==> src/rtl/reg_arb_pkg.sv <==
// Shared types, default parameters and helpers for reg_write_arbiter.
// ARB_FIXED_PRIO_EN (see rr_pick) selects fixed-priority instead of round-robin arbitration.
package reg_arb_pkg;

  localparam int unsigned NREQ_DEF  = 4;
  localparam int unsigned WIDTH_DEF = 8;
  localparam int unsigned CNT_W_DEF = 16;
  localparam int unsigned NREQ_MAX  = 16;
  localparam int unsigned IDX_MAX_W = 4;

  typedef enum logic {
    IDLE  = 1'b0,
    WRITE = 1'b1
  } state_e;

  // One-hot vector at the widest supported requester count; callers truncate.
  function automatic logic [NREQ_MAX-1:0] onehot(input logic [IDX_MAX_W-1:0] idx);
    logic [NREQ_MAX-1:0] v;
    v      = '0;
    v[idx] = 1'b1;
    return v;
  endfunction

endpackage

==> src/rtl/rr_pick.sv <==
// Combinational winner selection for reg_write_arbiter.
// Round-robin from ptr by default; ARB_FIXED_PRIO_EN selects lowest-index-wins and drops ptr.
module rr_pick
  import reg_arb_pkg::*;
#(
  parameter  int unsigned NREQ  = NREQ_DEF,
  localparam int unsigned IDX_W = $clog2(NREQ)
) (
  input  logic [NREQ-1:0]  req,
`ifndef ARB_FIXED_PRIO_EN
  input  logic [IDX_W-1:0] ptr,
`endif
  output logic [IDX_W-1:0] win_idx_c,
  output logic             any_req_c
);

`ifdef ARB_FIXED_PRIO_EN

  // First set bit from index 0 upward.
  always_comb begin
    win_idx_c = '0;
    any_req_c = 1'b0;
    for (int unsigned k = 0; k < NREQ; k++) begin
      if (!any_req_c && req[IDX_W'(k)]) begin
        any_req_c = 1'b1;
        win_idx_c = IDX_W'(k);
      end
    end
  end

`else

  int unsigned cand;

  // First set bit at or after ptr, wrapping at NREQ-1; ptr is always below NREQ.
  always_comb begin
    win_idx_c = '0;
    any_req_c = 1'b0;
    cand      = 0;
    for (int unsigned k = 0; k < NREQ; k++) begin
      cand = 32'(ptr) + k;
      if (cand >= NREQ) begin
        cand = cand - NREQ;
      end
      if (!any_req_c && req[IDX_W'(cand)]) begin
        any_req_c = 1'b1;
        win_idx_c = IDX_W'(cand);
      end
    end
  end

`endif

endmodule

==> src/rtl/reg_write_arbiter.sv <==
// Single write path into a shared WIDTH-bit register for NREQ requesters.
// Grant one requester per IDLE->WRITE pass; commit its data, owner tag and write count on the next edge.
module reg_write_arbiter
  import reg_arb_pkg::*;
#(
  parameter  int unsigned NREQ  = NREQ_DEF,
  parameter  int unsigned WIDTH = WIDTH_DEF,
  parameter  int unsigned CNT_W = CNT_W_DEF,
  localparam int unsigned IDX_W = $clog2(NREQ)
) (
  input  logic                  clock,
  input  logic                  reset_n,
  input  logic [NREQ-1:0]       req,
  input  logic [NREQ*WIDTH-1:0] wdata,
  output logic [NREQ-1:0]       gnt,
  output logic [WIDTH-1:0]      q,
  output logic [IDX_W-1:0]      q_owner,
  output logic                  q_valid,
  output logic [CNT_W-1:0]      wcount,
  output logic                  busy
);

  state_e           state_q;
  state_e           state_d;
  logic [IDX_W-1:0] win_idx_q;
  logic [IDX_W-1:0] win_idx_d;
  logic [NREQ-1:0]  gnt_d;
  logic [WIDTH-1:0] q_d;
  logic [IDX_W-1:0] q_owner_d;
  logic             q_valid_d;
  logic [CNT_W-1:0] wcount_d;
  logic             busy_d;

  logic [IDX_W-1:0] win_idx_c;
  logic             any_req_c;

  logic [WIDTH-1:0] wdata_a [NREQ];

  for (genvar i = 0; i < NREQ; i++) begin : g_unpack
    assign wdata_a[i] = wdata[i*WIDTH +: WIDTH];
  end

`ifndef ARB_FIXED_PRIO_EN
  logic [IDX_W-1:0] ptr_q;
  logic [IDX_W-1:0] ptr_d;
`endif

  rr_pick #(
    .NREQ (NREQ)
  ) u_pick (
    .req       (req),
`ifndef ARB_FIXED_PRIO_EN
    .ptr       (ptr_q),
`endif
    .win_idx_c (win_idx_c),
    .any_req_c (any_req_c)
  );

  // Next-state and next-output logic; gnt defaults low so it never spans two cycles.
  always_comb begin
    state_d   = state_q;
    win_idx_d = win_idx_q;
    gnt_d     = '0;
    q_d       = q;
    q_owner_d = q_owner;
    q_valid_d = q_valid;
    wcount_d  = wcount;
`ifndef ARB_FIXED_PRIO_EN
    ptr_d     = ptr_q;
`endif
    case (state_q)
      IDLE: begin
        if (any_req_c) begin
          state_d   = WRITE;
          win_idx_d = win_idx_c;
          gnt_d     = NREQ'(onehot(IDX_MAX_W'(win_idx_c)));
        end
      end
      WRITE: begin
        state_d = IDLE;
        // A winner that dropped req during its grant cycle aborts with no side effects.
        if (req[win_idx_q]) begin
          q_d       = wdata_a[win_idx_q];
          q_owner_d = win_idx_q;
          q_valid_d = 1'b1;
          wcount_d  = wcount + CNT_W'(1);
`ifndef ARB_FIXED_PRIO_EN
          ptr_d     = (32'(win_idx_q) == NREQ - 1) ? '0 : win_idx_q + IDX_W'(1);
`endif
        end
      end
      default: begin
        state_d = IDLE;
      end
    endcase
    busy_d = (state_d == WRITE);
  end

  always_ff @(posedge clock or negedge reset_n) begin
    if (!reset_n) begin
      state_q   <= IDLE;
      win_idx_q <= '0;
      gnt       <= '0;
      q         <= '0;
      q_owner   <= '0;
      q_valid   <= 1'b0;
      wcount    <= '0;
      busy      <= 1'b0;
    end else begin
      state_q   <= state_d;
      win_idx_q <= win_idx_d;
      gnt       <= gnt_d;
      q         <= q_d;
      q_owner   <= q_owner_d;
      q_valid   <= q_valid_d;
      wcount    <= wcount_d;
      busy      <= busy_d;
    end
  end

`ifndef ARB_FIXED_PRIO_EN
  always_ff @(posedge clock or negedge reset_n) begin
    if (!reset_n) begin
      ptr_q <= '0;
    end else begin
      ptr_q <= ptr_d;
    end
  end
`endif

  // Grant is one-hot or idle, and always a single-cycle pulse.
  a_gnt_onehot0: assert property (@(posedge clock) disable iff (!reset_n) $onehot0(gnt));
  a_gnt_pulse:   assert property (@(posedge clock) disable iff (!reset_n) (gnt != '0) |=> (gnt == '0));
  a_busy_state:  assert property (@(posedge clock) disable iff (!reset_n) busy == (state_q == WRITE));

endmodule

==> config.mk <==
export PLATFORM = ihp-sg13g2
export DESIGN_NAME = reg_write_arbiter
export DESIGN_NICKNAME = d
export VERILOG_FILES = /design/src/rtl/reg_arb_pkg.sv /design/src/rtl/rr_pick.sv /design/src/rtl/reg_write_arbiter.sv
export SDC_FILE = /design/constraint.sdc
export NUM_CORES = 1
export LEC_CHECK = 0
export ABC_AREA = 1
export BUFFER_PORTS_ARGS = -buffer_cell sg13g2_buf_2
export CORE_ASPECT_RATIO = 1.2
export CORE_UTILIZATION = 50
export CTS_CLUSTER_DIAMETER = 40
export DETAILED_ROUTE_END_ITERATION = 8
export MAX_ROUTING_LAYER = Metal4
export PLACE_DENSITY = 0.82
export SLEW_MARGIN = 25
export SYNTH_ARGS = -nofsm -noshare
export SYNTH_HDL_FRONTEND = slang
export SYNTH_SLANG_ARGS = --single-unit
==> constraint.sdc <==
create_clock -name clock -period 1.7 [get_ports clock]
set_clock_uncertainty 0.05 [all_clocks]
set_input_delay 0.085 -clock clock [delete_from_list [all_inputs] [get_ports clock]]
set_output_delay 0.085 -clock clock [all_outputs]
set_load 0.02 [all_outputs]
==> results of run 1 <==
==> layout by cell type, fill, tap and decap left out, types with 2 or more instances in the layout <==
cell type / instances
a21o_1: 2
nand3_1: 7
nand2_1: 19
mux2_1: 9
xor2_1: 4
nor3_1: 2
nor2b_1: 6
nor3_2: 2
a22oi_1: 2
buf_1: 12
nand2b_1: 4
buf_4: 9
a21oi_1: 16
nor2_1: 20
xnor2_1: 8
buf_2: 70
o21ai_1: 31
inv_1: 31
dfrbpq_1: 36
==> stage by stage <==
| stage | setup WS, ns | utilization [%] | total power, W |
|---|---|---|---|
| 2_1_floorplan | 0.311 | - | 0.00249 |
| 3_3_place_gp | 0.250 | 62.3 | 0.00286 |
| 3_5_place_dp | 0.177 | 62.3 | 0.00290 |
| 4_1_cts | 0.160 | 64.7 | 0.00329 |
| 5_1_grt | 0.00908 | 64.7 | 0.00348 |
| 6_report | 0.159 | 64.7 | 0.00327 |
==> Yosys cell counts <==
cell | count | area, um2
a21o_1 | 2 | 25.4
a21oi_1 | 16 | 145
a21oi_2 | 1 | 14.5
a22oi_1 | 2 | 21.7
buf_1 | 4 | 29.0
buf_4 | 1 | 14.5
dfrbpq_1 | 36 | 1760
inv_1 | 27 | 147
inv_4 | 1 | 10.9
mux2_1 | 9 | 163
nand2_1 | 19 | 138
nand2_2 | 1 | 10.9
nand2b_1 | 4 | 36.3
nand2b_2 | 1 | 14.5
nand3_1 | 7 | 63.5
nand4_1 | 1 | 10.9
nor2_1 | 20 | 145
nor2_2 | 1 | 10.9
nor2b_1 | 6 | 54.4
nor3_1 | 2 | 18.1
nor3_2 | 2 | 32.7
o21ai_1 | 31 | 281
xnor2_1 | 8 | 116
xor2_1 | 4 | 58.1
==> final timing paths <==
kind / cells past startpoint / slack (ns) / startpoint / end
setup / recovery: 8 / 0.16 / wcount[1] / wcount[15]
hold / removal: 1 / 0.06 / reset_n / win_idx_q[0]
setup reg to reg: 8 / 0.16 / wcount[1] / wcount[15]
hold reg to reg: 1 / 0.23 / wcount[15] / wcount[15]
max in group asynchronous: 3 / 1.12 / reset_n / wcount[8]
min in group clock: 4 / 0.11 / wdata[31] / q[7]
==> critical path, delay by kind of cell (launching register included) <==
kind | cells | cell delay, ns
flip-flops | 1 | 0.24
XOR/XNOR | 1 | 0.12
AND/OR/NAND/NOR | 7 | 1.01
==> layer usage <==
layer | vias to the layer above | wire length [um]
Metal5 | - | 0
Metal2 | 721 | 3810
Metal3 | 31 | 2860
Metal1 | 882 | -
Metal4 | 0 | 178
==> logic make-up (layout without fill, tap and decap cells) <==
kind of cell,Yosys count,after routing,synth area share (%)
multiplexers,9,9,4.91
AND/OR/NAND/NOR,64,64,16.1
XOR/XNOR,12,12,5.24
AO/OA/AOI/OAI,52,52,14.7
flip-flops,36,36,53.0
buffers and inverters,33,123,6.06
==> power breakdown <==
group	internal [W]	switching [W]	total (W)
Sequential	0.00153	0.000142	0.00168
Combinational	0.000503	0.000705	0.00121
Clock	0.000201	0.000185	0.000386
==> state kept, by name (all words and copies together) (netlist names) <==
signal,flops
q_valid,1
state_q,1
q_owner,2
q,8
ptr_q,2
win_idx_q,2
gnt,4
wcount,16
==> final cells by class <==
cell class | count | area share, %
clock inverter | 4 | 0.524
inverter | 28 | 3.80
multi-input combinational | 137 | 32.7
timing repair buffer | 82 | 17.4
clock buffer | 9 | 3.14
sequential | 36 | 42.4
==> metrics, run 1 <==
grt total ovfl=0; critical-path cell list=nand2_2 -> nor2_2 -> nand3_1 -> nor3_2 -> nand4_1 -> nor3_2 -> nand3_1 -> xnor2_1; clk slew on worst S/H paths=about 0.04 ns; CTS tree=built; hold buffers post-CTS=0; Post-Syn Area per Cell=approximately 16 um2; Starting DRT DRC Count=just over 100; status=complete, no violations; vias after detailed routing=1,634; CTS sink cnt=36; synthesized instance count=206; Synth Net Count=about 240; routability cong.=roughly 0.7; row count=23; Tmin final=between 1.5 and 2 ns; Remaining DRCs=0; Seq/Total Area, Yosys=53.0%; DP Wirelength=approximately 5600 um; Top Ports=70; Chip Width=around 110 um; CTS resizes=0; worst hold margin=~0.062 ns; Filler Cells Inserted=338; first-pass GRT wire length=~11,000 um; Mapped Area=3330 um2; Tightest Pin Transition=approximately 0.25 ns; via/cell ratio=between 5 and 6; Core Area=between 6000 and 7000 um2; Post-CTS Setup Inserts=0; period utilization=between 90 and 100%; arrival time at the worst endpoint=around 1.6 ns; placed cells=about 280; Well Taps=0; wire length per cell=23.1 um; critical path's slowest cell=dfrbpq_1; Max clock buf depth=2; Relative slew margins=90.2%; antenna-violating nets left=0; Initial Util=between 50 and 60%; FF+latch count, synth=36; Clk Latency, worst-skew pair=approximately 0.22 ns; final hold viol count=0; critical path class=flip-flop to flip-flop; endpoints failing setup=0; HP Class=input pin to async pin; PD cells=between 700 and 800 nW/um2; CTS H-Tree Depth=3; vias in the first global route=1,692; Area Overhead vs Synth=25.0%; share of cells above drive strength 1=29.1%; drt total wl=~6800 um; maximum number of pins on one net before global-route repair=9; busiest grt layer=Metal2; grt Metal4 use=0%; Die Area=about 14,000 um2; grt Metal3 use=10.4%; GRT Resource Usage Total=between 10% and 20%; Synth cell types=24; DR pass1 iterations=4; crit-path max cell delay=~0.24 ns; design area=approximately 4200 um2; synth warn=1; peak supply drop=7.21 mV; CP Capture Type=flip-flop; Root Buffer=buf_4; critical path startpoint category=flip-flop; post-layout instance count excluding filler cells=296; Global Route Metal2 Usage=about a fifth; TritonCTS buffer count=9; critical path fanouts, max=5; nets=about 330; Post-DP Area=~4000 um2; LEAKAGE=164 nW; Slew Viols, Final=0; initial antenna violation count=0; max-fanout violation count=0; n_diodes=0; Max Freq=0.649 GHz; required arrival time at the worst endpoint=1.75 ns; area of the multi-input gates=between 1000 and 1500 um2; Total Neg Setup Slack=0 ns; Max-cap violations=0; RSZ-0062 raised after global routing=false; die height=124 um; Reg area=about 1800 um2; I/O Buffers=roughly 70
Note: power is estimated with default switching activity, not from simulation.
==> run 2, diff against run 1 <==
--- a/config.mk
+++ b/config.mk
@@ -8,11 +8,12 @@
 export ABC_AREA = 1
 export BUFFER_PORTS_ARGS = -buffer_cell sg13g2_buf_2
 export CORE_ASPECT_RATIO = 1.2
-export CORE_UTILIZATION = 50
+export CORE_UTILIZATION = 35
+export CTS_BUF_LIST = sg13g2_buf_8 sg13g2_buf_16
 export CTS_CLUSTER_DIAMETER = 40
 export DETAILED_ROUTE_END_ITERATION = 8
 export MAX_ROUTING_LAYER = Metal4
-export PLACE_DENSITY = 0.82
+export PLACE_DENSITY = 0.61
 export SLEW_MARGIN = 25
 export SYNTH_ARGS = -nofsm -noshare
 export SYNTH_HDL_FRONTEND = slang
==> run 2 against run 1 <==
Net effect: via count decreased by 6.1%; fmax increased by 2.6%; utilization fell by 18 points; highest routed layer unchanged.
==> metrics, run 2 (synthesized netlist as in run 1, its figures left out) <==
n_diodes=0; Initial Util=between 30 and 40%; final hold viol count=0; antenna-violating nets left=0; routability cong.=slightly above 0.7; Slew Viols, Final=0; nets=333; maximum number of pins on one net before global-route repair=9; peak supply drop=roughly 9.4 mV; share of cells above drive strength 1=28.6%; PD cells=roughly 820 nW/um2; reg2reg start=win_idx_q[0]; vias after detailed routing=1,534; Core Area=around 9000 um2; Top Ports=70; Reg area=around 1800 um2; DR pass1 iterations=4; Sw Ratio=30.0%; placed cells=~280; Max clock buf depth=2; Root Buffer=buf_8; commonest non-fill, non-tap cell in the layout=buf_2; Die Area=about 18,000 um2; Tightest Pin Transition=approximately 0.24 ns; Max Freq=approximately 0.67 GHz; HP Class=input pin to async pin; Chip Width=approximately 120 um; row count=27; Int Power=about 0.0024 W; number of flip-flops in the largest register=16; crit path launch=win_idx_q[0]; wire length per cell=21.9 um; TritonCTS buffer count=9; critical path fanouts, max=8; Clk Latency, worst-skew pair=0.17 ns; cells on worst reg2reg path=8; worst hold margin=0.0665 ns; via/cell ratio=just over 5; period utilization=about 88%; drt total wl=about 6500 um; Relative slew margins=approximately 90%; post-layout instance count excluding filler cells=between 200 and 300; combinational power share=about a third; Remaining DRCs=0; Metal2 WL=3430 um; hold buffers post-CTS=0; Metal4 routed WL=around 55 um; endpoints failing setup=0; Starting DRT DRC Count=65; clock share of power=approximately 18%; DP Wirelength=about 5400 um; critical path class=flip-flop to flip-flop; fin util=a little under half; top flop regs=wcount (16), q (8), gnt (4); CP Capture Type=flip-flop; Top reg by flops=wcount; most frequent cells in the layout=buf_2, dfrbpq_1, inv_1, o21ai_1, nor2_1; Area Overhead vs Synth=27.6%; Tmin final=roughly 1.5 ns; CTS tree=built; initial antenna violation count=0; critical path startpoint category=flip-flop; Filler Cells Inserted=550; CTS H-Tree Depth=3; R2R Setup Slk=slightly below 0.2 ns; required arrival time at the worst endpoint=around 1.7 ns; CTS resizes=0; I/O Buffers=69; Psw=0.00104 W; Well Taps=0; CTS sink cnt=36; Post-CTS Setup Inserts=0; die height=approximately 140 um; vias in the first global route=1,602; Total Neg Setup Slack=0 ns; RSZ-0062 raised after global routing=false; clk slew on worst S/H paths=roughly 0.030 ns; Max-cap violations=0; max-fanout violation count=0; Metal3 Routed Length=about 3000 um; arrival time at the worst endpoint=~1.5 ns; grt total ovfl=0; sequential power share=between 40% and 50%; LEAKAGE=about 320 nW; first-pass GRT wire length=around 10,000 um; GRT Resource Usage Total=about 7.5%; area of the multi-input gates=around 1400 um2; status=complete, no violations
-- run 2: cell count changes in the layout (fill, tap and decap cells not counted), sizes merged --
cell and change:
buf +1
-- run 2: routing by layer --
metal | track usage (%) | part of all wire [%]
Metal3 | 8.56 | 46
Metal2 | 13.4 | 53
Metal4 | 0 | 0.85
Metal5 | - | 0
-- run 2: power by group through the flow --
stage | Combinational, W | Clock, W | Sequential, W
6_report | 0.00120 | 0.000614 | 0.00167
4_1_cts | 0.00122 | 0.000628 | 0.00168
3_3_place_gp | 0.00121 | 0 | 0.00168
2_1_floorplan | 0.000712 | 0 | 0.00178
3_5_place_dp | 0.00123 | 0 | 0.00168
5_1_grt | 0.00135 | 0.000661 | 0.00171
-- run 2: final timing paths --
path                                   end
worst max-delay path            wcount[15]
worst min-delay path                  q[1]
worst max register to register  wcount[15]
worst min register to register  wcount[15]
max in group asynchronous         ptr_q[0]
min in group clock                    q[7]
-- run 2: layout make-up --
type | instances | share of cell area, %
clock inverter | 4 | 0.513
timing repair buffer | 83 | 17.1
inverter | 28 | 3.72
multi-input combinational | 137 | 32.1
clock buffer | 9 | 5.00
sequential | 36 | 41.6
-- run 2: critical path: stages, from the launching register on --
cell and delay (ns):
dfrbpq_1 0.26, inv_4 0.07, nand2_1 0.05, nand3_1 0.09
a21oi_2 0.14, nand4_1 0.25, nor3_2 0.20, nand3_1 0.16
xnor2_1 0.12
-- run 2: through the flow --
step | setup WS (ns) | cell area [um2] | total power, W
after floorplan | 0.311 | 3330 | 0.00249
after global placement | 0.262 | 4010 | 0.00289
after detailed placement | 0.215 | 4010 | 0.00291
after CTS | 0.204 | 4240 | 0.00353
after global routing | 0.0300 | 4240 | 0.00372
final | 0.198 | 4240 | 0.00348
==> run 3, diff against run 2 <==
--- a/config.mk
+++ b/config.mk
@@ -9,7 +9,7 @@
 export BUFFER_PORTS_ARGS = -buffer_cell sg13g2_buf_2
 export CORE_ASPECT_RATIO = 1.2
 export CORE_UTILIZATION = 35
-export CTS_BUF_LIST = sg13g2_buf_8 sg13g2_buf_16
+export CTS_BUF_LIST = sg13g2_buf_16
 export CTS_CLUSTER_DIAMETER = 40
 export DETAILED_ROUTE_END_ITERATION = 8
 export MAX_ROUTING_LAYER = Metal4
==> run 3 against run 2 <==
Net effect: clock power up 71%; clock-buffer cell count is the same; utilization is 2.2 points higher; die area stayed put; sequential power about the same; sequential share of layout area down 1.8 points; critical path depth stayed put; critical path type unchanged; largest cell class unchanged.
==> metrics, run 3 (synthesized netlist as in run 1, its figures left out) <==
CTS sink cnt=36; fin worst setup slack=approximately 0.19 ns; CTS tree=built; Max clock buf depth=2; Relative slew margins=about nine tenths; TritonCTS buffer count=9; Die Area=around 18,000 um2; maximum number of pins on one net before global-route repair=9; die height=about 140 um; vias in the first global route=about 1,600; Max-cap violations=0; Metal4 routed WL=between 50 and 60 um; first-pass GRT wire length=roughly 10,000 um; most frequent cells in the layout=buf_2, dfrbpq_1, inv_1, o21ai_1, nor2_1; I/O Buffers=between 60 and 70; Metal2 WL=roughly 3400 um; CP Capture Type=flip-flop; CTS resizes=0; CTS H-Tree Depth=3; n_diodes=0; cells on worst reg2reg path=8; HP Class=input pin to async pin; Area Overhead vs Synth=33.5%; status=complete, no violations; endpoints failing setup=0; drt total wl=~6500 um; R2R Setup Slk=0.19 ns; critical path depth=8; critical path class=flip-flop to flip-flop; commonest non-fill, non-tap cell in the layout=buf_2; RSZ-0062 raised after global routing=false; LEAKAGE=313 nW; Remaining DRCs=0; Top reg by flops=wcount; Max Freq=around 0.66 GHz; WP buf/inv=1; antenna-violating nets left=0; initial antenna violation count=0; Tmin final=1.51 ns; PD cells=about 880 nW/um2; row count=27; share of cells above drive strength 1=~29%; Chip Width=approximately 120 um; wire length per cell=between 20 and 25 um; critical path startpoint category=flip-flop; Initial Util=a little under two fifths; DP Wirelength=between 5000 and 6000 um; Crit path top cell by count=nand3_1; vias after detailed routing=1,533; final hold viol count=0; critical path's slowest cell=dfrbpq_1; top flop regs=wcount (16), q (8), gnt (4); peak supply drop=approximately 6 mV; GRT Resource Usage Total=7.52%; hold buffers post-CTS=0; Starting DRT DRC Count=65; Well Taps=0; Place WS=0.215 ns; Core Area=9010 um2; Root Buffer=buf_16; Post-CTS Setup Inserts=0; DR pass1 iterations=4; routability cong.=a little over 0.7; grt total ovfl=0; Tightest Pin Transition=0.238 ns; critical-path cell list=inv_4 -> nand2_1 -> nand3_1 -> a21oi_2 -> nand4_1 -> nor3_2 -> nand3_1 -> xnor2_1; Total Neg Setup Slack=0 ns; Top Family by Delay on Critical Path=simple AND/OR/NAND/NOR gates; required arrival time at the worst endpoint=approximately 1.7 ns; number of flip-flops in the largest register=16; nets=333; Clk Latency, worst-skew pair=roughly 0.16 ns; crit-path max cell delay=about 0.26 ns; critical path fanouts, max=8; period utilization=88.5%; Metal3 Routed Length=3050 um; via/cell ratio=5.16; max-fanout violation count=0; Top Ports=70; arrival time at the worst endpoint=1.49 ns; Slew Viols, Final=0; clk slew on worst S/H paths=around 0.020 ns
==> run 3: changes by cell type in the layout (fill, tap and decap cells not counted) <==
cell    change
buf_16      +9
buf_8       -9
==> run 3: path summary, 6_finish.rpt <==
check | from | to
worst min-delay path | reset_n | q[1]
worst max-delay path | win_idx_q[0] | wcount[15]
min in group clock | wdata[31] | q[7]
max in group asynchronous | reset_n | q[6]
worst max register to register | win_idx_q[0] | wcount[15]
worst min register to register | wcount[15] | wcount[15]
==> run 3: final cells by class <==
cell class	instances	area, um2
clock buffer	9	408
clock inverter	4	21.8
fill	535	4570
inverter	28	158
multi-input combinational	137	1360
sequential	36	1760
timing repair buffer	83	728
==> run 3: worst reg2reg max path: cells and delay by family, from the launching register on <==
family	cells	stage delay, ns
buffers and inverters	1	0.07
and+or+nand+nor	5	0.75
DFF	1	0.26
AOI/OAI and AO/OA	1	0.14
xor gates and xnor gates	1	0.12
==> run 3: power by group <==
group	switching (W)	total [W]	internal [W]
Clock	0.000276	0.00105	0.000774
Combinational	0.000689	0.00120	0.000506
Sequential	0.000137	0.00168	0.00154
==> run 3: per-stage QoR <==
step / cell area [um2] / hold slack, ns / utilization (%) / total power (W) / cells
final: 4440 / 0.0782 / 49.3 / 0.00392 / 297
after global routing: 4440 / 0.0797 / 49.3 / 0.00416 / 297
after CTS: 4440 / 0.0708 / 49.3 / 0.00397 / 297
after detailed placement: 4010 / 0.222 / 44.5 / 0.00291 / 284
after global placement: 4010 / 0.222 / 44.5 / 0.00289 / 284
after floorplan: 3330 / 0.132 / - / 0.00249 / 206
==> run 3: layer usage <==
| layer | global-route usage [%] | part of all wire [%] | up-vias |
|---|---|---|---|
| Metal1 | - | - | 878 |
| Metal2 | 13.4 | 52 | 643 |
| Metal3 | 8.74 | 47 | 12 |
| Metal4 | 0 | 0.81 | 0 |
| Metal5 | - | 0 | - |
